`config.mk`:
```
export PLATFORM = asap7
export DESIGN_NAME = fight_action_sequencer_flat
export DESIGN_NICKNAME = d
export VERILOG_FILES = /design/src/rtl/fight_action_sequencer_if.sv /design/src/rtl/fight_action_sequencer.sv /design/src/flat_wrapper.sv
export SDC_FILE = /design/constraint.sdc
export NUM_CORES = 1
export LEC_CHECK = 0
export ABC_CLOCK_PERIOD_IN_PS = 250
export BUFFER_PORTS_ARGS = -buffer_cell BUFx2_ASAP7_75t_R
export CORE_ASPECT_RATIO = 0.7
export CORE_MARGIN = 2
export CORE_UTILIZATION = 53
export CORNER = TC
export CTS_CLUSTER_SIZE = 40
export DETAILED_ROUTE_END_ITERATION = 8
export PLACE_DENSITY = 0.83
export SETUP_SLACK_MARGIN = 5.0
export SLEW_MARGIN = 20
export SYNTH_ARGS = -nofsm -noshare
export SYNTH_HDL_FRONTEND = slang
export SYNTH_SLANG_ARGS = --single-unit
```
`constraint.sdc`:
```
# times in ps, capacitances in fF
create_clock -name clk -period 250 [get_ports clk]
set_input_delay 25 -clock clk [delete_from_list [all_inputs] [get_ports clk]]
set_output_delay 25 -clock clk [all_outputs]
set_load 1 [all_outputs]
```
`src/rtl/fight_action_sequencer_if.sv`:
```
// fight_action_sequencer_if: player request inputs and committed action outputs
interface fight_action_sequencer_if;
  logic       btnValid1;
  logic [2:0] btnAction1;
  logic       btnValid2;
  logic [2:0] btnAction2;
  logic [2:0] action1;
  logic [2:0] action2;
  logic       actionEnable;
  modport master (output btnValid1, btnAction1, btnValid2, btnAction2,
                  input action1, action2, actionEnable);
  modport slave (input btnValid1, btnAction1, btnValid2, btnAction2,
                 output action1, action2, actionEnable);
endinterface

```
`src/rtl/fight_action_sequencer.sv`:
```
// fight_action_sequencer: queues per-player actions and issues paired rounds with a one-cycle strobe
module fight_action_sequencer #(
  parameter int         DEPTH          = 2,
  parameter int         TIMEOUT_CYCLES = 16,
  parameter int         COOLDOWN       = 3,
  parameter logic [2:0] IDLE_ACTION    = 3'b000
) (
  input  logic                            clk,
  input  logic                            resetGame,
  input  logic                            gameOver,
  fight_action_sequencer_if.slave         bus,
  output logic [7:0]                      roundCount,
  output logic                            drop1,
  output logic                            drop2,
  output logic                            busy
);
  localparam int AW = $clog2(DEPTH);
  localparam int TW = $clog2(TIMEOUT_CYCLES + 1);
  localparam int CW = $clog2(COOLDOWN + 1);
  typedef enum logic [2:0] {WAIT, LOAD, FIRE, COOL, HALT} state_t;
  state_t        state, state_n;
  logic [TW-1:0] tmo, tmo_n;
  logic [CW-1:0] cool, cool_n;
  logic [2:0]    mem [2][DEPTH];
  logic [AW-1:0] wp [2];
  logic [AW-1:0] rp [2];
  logic [AW:0]   cnt [2];
  logic [2:0]    code [2];
  logic [1:0]    vld, nemp, full, pop, push_req, push;
  assign vld     = {bus.btnValid2, bus.btnValid1};
  assign code[0] = bus.btnAction1;
  assign code[1] = bus.btnAction2;
  // FIFO status; a pop in the same cycle frees a slot for a push into a full FIFO
  always_comb begin
    nemp = '0;
    full = '0;
    pop = '0;
    push_req = '0;
    push = '0;
    for (int p = 0; p < 2; p++) begin
      nemp[p]     = cnt[p] != '0;
      full[p]     = cnt[p] == (AW+1)'(DEPTH);
      pop[p]      = state == LOAD && nemp[p];
      push_req[p] = vld[p] && code[p] != 3'b000 && state != HALT;
      push[p]     = push_req[p] && (!full[p] || pop[p]);
    end
  end
  // next-state logic with wait-timeout and cooldown counters
  always_comb begin
    state_n = state;
    tmo_n = '0;
    cool_n = '0;
    case (state)
      WAIT: begin
        if (gameOver) state_n = HALT;
        else if (&nemp) state_n = LOAD;
        else if (|nemp) begin
          if (tmo == TW'(TIMEOUT_CYCLES - 1)) state_n = LOAD;
          else tmo_n = tmo + 1'b1;
        end
      end
      LOAD: state_n = FIRE;
      FIRE: state_n = COOL;
      COOL: begin
        if (cool == CW'(COOLDOWN - 1)) state_n = gameOver ? HALT : WAIT;
        else cool_n = cool + 1'b1;
      end
      HALT: state_n = gameOver ? HALT : WAIT;
      default: state_n = WAIT;
    endcase
  end
  // state and counter registers
  always_ff @(posedge clk or negedge resetGame) begin
    if (!resetGame) begin
      state <= WAIT;
      tmo <= '0;
      cool <= '0;
    end else begin
      state <= state_n;
      tmo <= tmo_n;
      cool <= cool_n;
    end
  end
  // FIFO pointers and occupancy; HALT flushes both queues
  always_ff @(posedge clk or negedge resetGame) begin
    if (!resetGame) begin
      for (int p = 0; p < 2; p++) begin
        wp[p] <= '0;
        rp[p] <= '0;
        cnt[p] <= '0;
      end
    end else begin
      for (int p = 0; p < 2; p++) begin
        if (state == HALT) begin
          wp[p] <= '0;
          rp[p] <= '0;
          cnt[p] <= '0;
        end else begin
          if (push[p]) wp[p] <= wp[p] + 1'b1;
          if (pop[p]) rp[p] <= rp[p] + 1'b1;
          cnt[p] <= cnt[p] + (AW+1)'(push[p]) - (AW+1)'(pop[p]);
        end
      end
    end
  end
  // FIFO storage
  always_ff @(posedge clk) begin
    for (int p = 0; p < 2; p++)
      if (push[p]) mem[p][wp[p]] <= code[p];
  end
  // registered outputs: commit in LOAD, strobe in FIRE, sticky drop flags
  always_ff @(posedge clk or negedge resetGame) begin
    if (!resetGame) begin
      bus.action1 <= IDLE_ACTION;
      bus.action2 <= IDLE_ACTION;
      bus.actionEnable <= 1'b0;
      roundCount <= '0;
      drop1 <= 1'b0;
      drop2 <= 1'b0;
      busy <= 1'b0;
    end else begin
      if (state == LOAD) begin
        bus.action1 <= pop[0] ? mem[0][rp[0]] : IDLE_ACTION;
        bus.action2 <= pop[1] ? mem[1][rp[1]] : IDLE_ACTION;
      end
      bus.actionEnable <= state == LOAD;
      if (state == FIRE && roundCount != 8'd255) roundCount <= roundCount + 8'd1;
      drop1 <= drop1 | (push_req[0] & ~push[0]);
      drop2 <= drop2 | (push_req[1] & ~push[1]);
      busy <= state_n inside {LOAD, FIRE, COOL};
    end
  end
endmodule

```
`src/flat_wrapper.sv`:
```
// flat-port wrapper written by rule: the top's interface ports become plain ports
module fight_action_sequencer_flat 
#(
  parameter int         DEPTH          = 2,
  parameter int         TIMEOUT_CYCLES = 16,
  parameter int         COOLDOWN       = 3,
  parameter logic [2:0] IDLE_ACTION    = 3'b000
)
  (clk, resetGame, gameOver, roundCount, drop1, drop2, busy, bus_btnValid1, bus_btnAction1, bus_btnValid2, bus_btnAction2, bus_action1, bus_action2, bus_actionEnable);
  fight_action_sequencer_if bus_i ();
  input  logic clk;
  input  logic resetGame;
  input  logic gameOver;
  output logic [7:0] roundCount;
  output logic drop1;
  output logic drop2;
  output logic busy;
  input wire logic [$bits(bus_i.btnValid1)-1:0] bus_btnValid1;
  input wire logic [$bits(bus_i.btnAction1)-1:0] bus_btnAction1;
  input wire logic [$bits(bus_i.btnValid2)-1:0] bus_btnValid2;
  input wire logic [$bits(bus_i.btnAction2)-1:0] bus_btnAction2;
  output wire logic [$bits(bus_i.action1)-1:0] bus_action1;
  output wire logic [$bits(bus_i.action2)-1:0] bus_action2;
  output wire logic [$bits(bus_i.actionEnable)-1:0] bus_actionEnable;
  assign bus_i.btnValid1 = bus_btnValid1;
  assign bus_i.btnAction1 = bus_btnAction1;
  assign bus_i.btnValid2 = bus_btnValid2;
  assign bus_i.btnAction2 = bus_btnAction2;
  assign bus_action1 = bus_i.action1;
  assign bus_action2 = bus_i.action2;
  assign bus_actionEnable = bus_i.actionEnable;
  fight_action_sequencer #(.DEPTH(DEPTH), .TIMEOUT_CYCLES(TIMEOUT_CYCLES), .COOLDOWN(COOLDOWN), .IDLE_ACTION(IDLE_ACTION)) u_core (.clk(clk), .resetGame(resetGame), .gameOver(gameOver), .bus(bus_i), .roundCount(roundCount), .drop1(drop1), .drop2(drop2), .busy(busy));
endmodule
```
==> reports/summary.log, run 1 <==
qor: route.drc 0
qor: grt.pin_count_of_the_biggest_net_entering_global_routing 37
qor: die.fp.coreArea 62.64 um^2
qor: finish.finalCoreUtilization 69.48%
qor: cts.cts.sink_count 48
qor: route.via_per_inst 6.183
qor: placed_design.hpwl 463.9 um
qor: die.num_io_pins 29
qor: synthesis.synth_cells 242
qor: worst_setup_path.crit_path_end_kind flip-flop
qor: power.totalPowerFinal 1.022 mW
qor: grt.overall_fraction_of_global_route_tracks_in_use 5.259%
qor: die.initial_core_util 56.19%
qor: route.totalWireLength 628 um
qor: route.final_antenna_net_count 0
qor: finish.fill_cells 297
qor: grt.grt_pass1_vias 2145
qor: worst_setup_path.crit_path_start_kind flip-flop
qor: synthesis.synth.lib_cells_used.distinct 30
qor: timing.setup_viol 2
qor: route.routed_wire_length_on_m4 68 um
qor: worst_setup_path.r2r_slack -5 ps
qor: synthesis.netlist_area 35.20 um^2
qor: cts.clk_latency 56 ps
qor: synthesis.syn-mean-instance-area 0.1454 um^2
qor: finish.syn2layout_area_growth 23.65%
qor: synthesis.synth.top_cells.by_count DFFASRHQNx1_ASAP7_75t_R, INVx1_ASAP7_75t_R, NOR2x1_ASAP7_75t_R, OR3x1_ASAP7_75t_R, AND2x2_ASAP7_75t_R
qor: finish.nets 356
qor: route.drt-initial-drc-count 88
qor: timing.timing.clock.skew 6.824 ps
qor: route.mean_routed_wirelength_per_cell 1.594 um
qor: timing.finalHoldViolations 0
qor: finish.final_layout_size_suffix_gt1_share 39.02%
qor: timing.final_hold_slack 2.127 ps
qor: die.die_width 13.74 um
qor: worst_setup_path.worst_reg2reg_path_startpoint u_core.state[1]
qor: cts.worst_setup_hold_path_clk_slew 43 ps
qor: timing.part_of_the_cycle_the_worst_path_needs 102.1%
qor: power.vdd.ir_drop.worst 6.800 mV
qor: synthesis.post-synth-top-area-fraction 38.77%
qor: grt.congestion_overflow_gr 0
qor: worst_hold_path.worstHoldPathType input pin to async pin
qor: route.drt_pass1_iterations 3
qor: timing.worst_slew_pin_slew 163.8 ps
qor: synthesis.count_leader_synth DFFASRHQNx1_ASAP7_75t_R
qor: worst_setup_path.timing.critical_path.fanout_max 12
qor: flow_run.timing.max_cap.violations 0
qor: power.power_leakage 32.85 nW
qor: grt.global_route_wire_length_before_repair 1.011 mm
qor: synthesis.ys_seq_area_share 48.72%
qor: worst_setup_path.critical_path_class flip-flop to flip-flop
qor: route.m3_wirelength 287 um
qor: die.design.die.area 148.6 um^2
qor: synthesis.postSynth.asyncResetShare 75.00%
qor: route.detailroute.via_count 2436
qor: die.floorplan.die.height 10.82 um
qor: cts.cts_root_buffer BUFx2_ASAP7_75t_R
qor: placed_design.portBuffers 28
qor: route.maxUsedRoutingLayer M5
qor: placed_design.routability_congestion_estimate 0.5613
qor: cts.maximum_level_of_the_cts_h_tree 2
qor: die.fp-row-count 24
qor: synthesis.synth-seq-cells 48
qor: synthesis.synth_top_flop_cell DFFASRHQNx1_ASAP7_75t_R
qor: timing.report.final.slew_viol_count 0
qor: synthesis.ys.warnings.count 1
qor: worst_setup_path.r2r-end u_core.wp[1]
qor: cts.cts_inserted_buffers 5
qor: outcome.violations setup timing
qor: timing.slew_headroom 48.80%
qor: cts.cts_tree built
qor: finish.antenna-diode-count 0
qor: route.routed_length_on_m2 255 um
qor: synthesis.top_cell_type_by_total_area_after_synthesis DFFASRHQNx1_ASAP7_75t_R
qor: synthesis.post_synth_main_area_contributors DFFASRHQNx1_ASAP7_75t_R, DFFHQNx1_ASAP7_75t_R, NOR2x1_ASAP7_75t_R, OR3x1_ASAP7_75t_R, INVx1_ASAP7_75t_R
qor: timing.period_minus_slack 255.4 ps
qor: outcome.outcome finished with violations
qor: worst_setup_path.worst-endpoint-required 292 ps
qor: timing.setup_slack -5.368 ps
qor: cts.cts-root-to-sink-buffers 2
qor: timing.fmax 3.916 GHz
qor: worst_setup_path.ff2ff_path_depth 7
qor: timing.setup_repair_after_global_routing_missed_its_margin true
qor: power.power-per-cell-area 23490 nW/um^2
qor: worst_setup_path.critical_path_arrival 297 ps
## critical path, cell delays in order (launching register included)
cell	delay [ps]
DFFASRHQNx1_ASAP7_75t_R	75
INVx1_ASAP7_75t_R	20
OR3x1_ASAP7_75t_R	21
BUFx6f_ASAP7_75t_R	23
INVx8_ASAP7_75t_R	11
OA211x2_ASAP7_75t_R	46
NOR2x1_ASAP7_75t_R	16
OA21x2_ASAP7_75t_R	24
## through the flow
stage	worst slack (ps)	std cells	setup TNS, ps	area [um^2]
floorplan	-7.049	277	-36.35	36.73
global placement	3.551	361	0	40.49
detailed placement	2.137	361	0	40.49
CTS	0.7583	389	0	43.00
global route	-7.023	394	-50.67	43.52
finish	-5.368	394	-5.869	43.52
## routing by layer
metal,GRT usage [%],vias up
M4,1.878,29
M3,9.671,143
M6,0,0
M1,-,965
M7,0,-
M5,1.395,0
M2,12.63,1299
## worst max-delay path by stage
| stage | startpoint | end | slack [ps] |
|---|---|---|---|
| final | u_core.state[1] | u_core.wp[1] | -5 |
| after global routing | u_core.state[1] | u_core.wp[1] | -7 |
| after CTS | u_core.state[1] | u_core.cnt[0] | 0.8 |
| after detailed placement | u_core.state[0] | u_core.cnt[3] | 2 |
| after global placement | u_core.state[1] | u_core.wp[1] | 4 |
| after floorplan | u_core.state[1] | u_core.wp[1] | -7 |
## power breakdown
| part | internal (mW) | total (mW) | switching, mW |
|---|---|---|---|
| combinational | 0.286 | 0.521 | 0.235 |
| sequential | 0.339 | 0.402 | 0.0633 |
| clock | 0.0299 | 0.0995 | 0.0695 |
## cell usage in the layout, fill, tap and decap left out, drive strengths merged, types with 2 or more instances in the layout
cell       Yosys  layout
INV           34      35
AOI21          2       2
OR3           19      19
OAI21         11      11
OA211          6       6
OA21           5       5
XNOR2          7       7
BUF            9      77
OR4            4       4
DFFASRHQN     36      36
AND2          14      14
AND4           4       4
NAND2         12      12
AO21          23      23
TIEHI          1      36
OA31           2       2
AND3          12      12
DFFHQN        12      12
OR2            4       4
NOR2          20      20
## registers in the layout (all words and copies together) (netlist names)
register,flops
u_core.bus.action1,3
u_core.bus.actionEnable,1
u_core.drop2,1
u_core.roundCount,8
u_core.busy,1
u_core.wp,2
u_core.drop1,1
u_core.rp,2
u_core.bus.action2,3
u_core.mem,12
u_core.cool,2
u_core.cnt,4
u_core.tmo,5
u_core.state,3
## timing repair
action	CTS	global route
setup endpoints to repair	18	19
setup buffers	11	3
pin swaps	3	10
hold buffers	9	2
resized for setup	4	2
endpoints found under the hold margin	49	2
## cells by family (layout without fill, tap and decap cells)
family          count (synthesis)  in the layout  share of synthesized area, %
compound gates                 53             53                         16.82
xor+xnor                        8              8                         3.645
buf+inv                        43            112                         8.244
flops                          48             48                         48.72
other cells                     1             36                        0.1243
simple gates                   89             89                         22.45
## layout make-up
cell class,instances,area (um^2),area share (%)
Inverter,34,1.618,3.719
Sequential cell,48,17.15,39.40
Clock inverter,1,0.07290,0.1675
Clock buffer,7,0.5103,1.173
Timing Repair Buffer,70,5.905,13.57
Tie cell,36,1.575,3.618
Tap cell,48,1.400,3.216
Multi-Input combinational cell,150,15.29,35.14
(Power assumes the default switching activity.)
==> inputs of run 2 (changes only) <==
- ABC_CLOCK_PERIOD_IN_PS: 250 -> 224
- clock period: 250 -> 224 ps (I/O delays scaled with it)
==> reports/summary.log, run 2 (synthesis results as in run 1) <==
qor: worst_setup_path.critical_path_class flip-flop to flip-flop
qor: worst_setup_path.crit_path_end_kind flip-flop
qor: power.power-per-cell-area 26390 nW/um^2
qor: worst_setup_path.critical_path.cell_chain INVx1 > OR3x1 > BUFx6f > INVx8 > OA211x2 > NOR2x1 > OA21x2
qor: route.mean_routed_wirelength_per_cell 1.692 um
qor: worst_setup_path.critical_path_depth 7
qor: placed_design.portBuffers 28
qor: placed_design.numPlacedInstances 380
qor: timing.slew_headroom 49.08%
qor: finish.post-route-cell-area 45.58 um^2
qor: grt.global_route_wire_length_before_repair 1.114 mm
qor: cts.cts_root_buffer BUFx2_ASAP7_75t_R
qor: finish.layout_common_cells BUFx2_ASAP7_75t_R, BUFx3_ASAP7_75t_R, DFFASRHQNx1_ASAP7_75t_R, TIEHIx1_ASAP7_75t_R, INVx1_ASAP7_75t_R
qor: grt.grtUsagem2 13.36%
qor: worst_setup_path.crit_slowest_cell DFFASRHQNx1_ASAP7_75t_R
qor: grt.pin_count_of_the_biggest_net_entering_global_routing 37
qor: power.vdd.ir_drop.worst 7.375 mV
qor: timing.finalHoldViolations 0
qor: route.drt_pass1_iterations 3
qor: die.design.die.area 148.6 um^2
qor: finish.largest_reg_flops 12
qor: placed_design.hpwl 515.2 um
qor: die.fp-row-count 24
qor: die.floorplan.die.height 10.82 um
qor: finish.final_layout_size_suffix_gt1_share 44.14%
qor: finish.syn2layout_area_growth 29.50%
qor: outcome.violations setup timing
qor: cts.worst_setup_hold_path_clk_slew 47 ps
qor: worst_setup_path.timing.critical_path.fanout_max 8
qor: timing.part_of_the_cycle_the_worst_path_needs 110.0%
qor: die.num_io_pins 29
qor: route.final_antenna_net_count 0
qor: worst_setup_path.crit_buf_inv 3
qor: grt.grt_pass1_vias 2329
qor: worst_hold_path.worstHoldPathCells 5
qor: grt.overall_fraction_of_global_route_tracks_in_use 5.723%
qor: worst_setup_path.critical_path_arrival 290 ps
qor: timing.timing.clock.skew 7.167 ps
qor: outcome.outcome finished with violations
qor: timing.setup_repair_after_global_routing_missed_its_margin true
qor: cts.cts-root-to-sink-buffers 2
qor: route.m3_wirelength 342 um
qor: placed_design.pre_cts_slack -15.32 ps
qor: route.via_per_inst 6.239
qor: route.drc 0
qor: worst_setup_path.ff2ff_path_depth 7
qor: finish.final_cell_count_no_fill 415
qor: route.totalWireLength 702 um
qor: placed_design.detailed_place.area 42.27 um^2
qor: grt.congestion_overflow_gr 0
qor: grt.groute.layer.m4.usage 1.669%
qor: finish.finalCoreUtilization 72.77%
qor: finish.most_common_cell_after_layout_fill_and_taps_aside BUFx2_ASAP7_75t_R
qor: placed_design.routability_congestion_estimate 0.5768
qor: worst_setup_path.critPathTopFamily flip-flops
qor: timing.fmax 4.059 GHz
qor: cts.cts.sink_count 48
qor: worst_hold_path.worstHoldPathType input pin to flip-flop
qor: cts.maximum_level_of_the_cts_h_tree 2
qor: route.routed_wire_length_on_m4 76 um
qor: finish.fill_cells 287
qor: worst_setup_path.slowest_stage_delay_cp 71 ps
qor: cts.cts_inserted_buffers 5
qor: timing.setup_viol 33
qor: die.initial_core_util 56.19%
qor: timing.period_minus_slack 246.4 ps
qor: grt.grt-busiest-layer M2
qor: cts.clk_latency 60 ps
qor: route.routed_length_on_m2 268 um
qor: timing.report.final.slew_viol_count 0
qor: die.fp.coreArea 62.64 um^2
qor: timing.setup_slack -22.37 ps
qor: timing.worst_slew_pin_slew 163.0 ps
qor: worst_setup_path.crit_path_start_kind flip-flop
qor: die.die_width 13.74 um
qor: worst_setup_path.worst-endpoint-required 268 ps
qor: flow_run.timing.max_cap.violations 0
qor: power.power_leakage 35.95 nW
qor: finish.antenna-diode-count 0
qor: route.detailroute.via_count 2589
qor: route.drt-initial-drc-count 120
qor: cts.cts_tree built
qor: finish.nets 377
qor: grt.global_route.usage.m3 11.63%
-- run 2: report_power, final --
group          switching (mW)  leakage (nW)  internal (mW)  total (mW)
Combinational           0.281          26.5          0.350       0.631
Clock                  0.0899         0.674         0.0309       0.121
Sequential             0.0735          8.74          0.378       0.451
-- run 2: final timing paths --
path / endpoint / from / slack (ps)
setup reg to reg: u_core.wp[1] / u_core.state[1] / -22
hold reg to reg: u_core.bus.action2[1] / u_core.bus.action2[1] / 54
min in group asynchronous: u_core.cool[1] / resetGame / 13
max in group asynchronous: u_core.tmo[3] / resetGame / 171
hold / removal: u_core.mem[0][4] / bus_btnAction1[1] / 8
setup / recovery: u_core.wp[1] / u_core.state[1] / -22
-- run 2: metrics by stage --
stage	hold WS (ps)	TNS, ps	power, mW
floorplan	1.237	-741.0	0.8938
global placement	48.26	-69.78	1.024
detailed placement	48.87	-162.9	1.037
CTS	0.5739	-214.5	1.184
global route	6.984	-579.8	1.246
finish	7.567	-357.8	1.203
-- run 2: layout make-up --
type	instances	area [um^2]	area share, %
sequential	48	17.15	37.62
multi-input combinational	150	15.53	34.07
timing repair buffer	90	7.509	16.47
inverter	34	1.677	3.679
tie	36	1.575	3.455
tap	48	1.400	3.071
clock buffer	5	0.3645	0.7997
clock inverter	3	0.2770	0.6078
timing repair inverter	1	0.1021	0.2239
-- run 2: what timing repair did --
item / 4_1_cts / 5_1_grt
setup buffers: 8 / 5
gates resized for setup: 8 / 8
hold endpoints to repair: 49 / 6
setup endpoints to repair: 36 / 43
gates cloned: 1 / 0
pin swaps: 20 / 16
hold buffers: 12 / 4
-- run 2: tightest hold or removal path: cells and delay by family --
kind                   cells  cell delay, ps
buffers and inverters      3              44
AOI/OAI and AO/OA          1              15
and+or+nand+nor            1               8
-- run 2: per-layer routing --
layer | vias to the layer above | share of wire, %
M1 | 1007 | -
M2 | 1367 | 38
M3 | 187 | 49
M4 | 28 | 11
M5 | 0 | 2.1
M6 | 0 | 0
M7 | - | 0
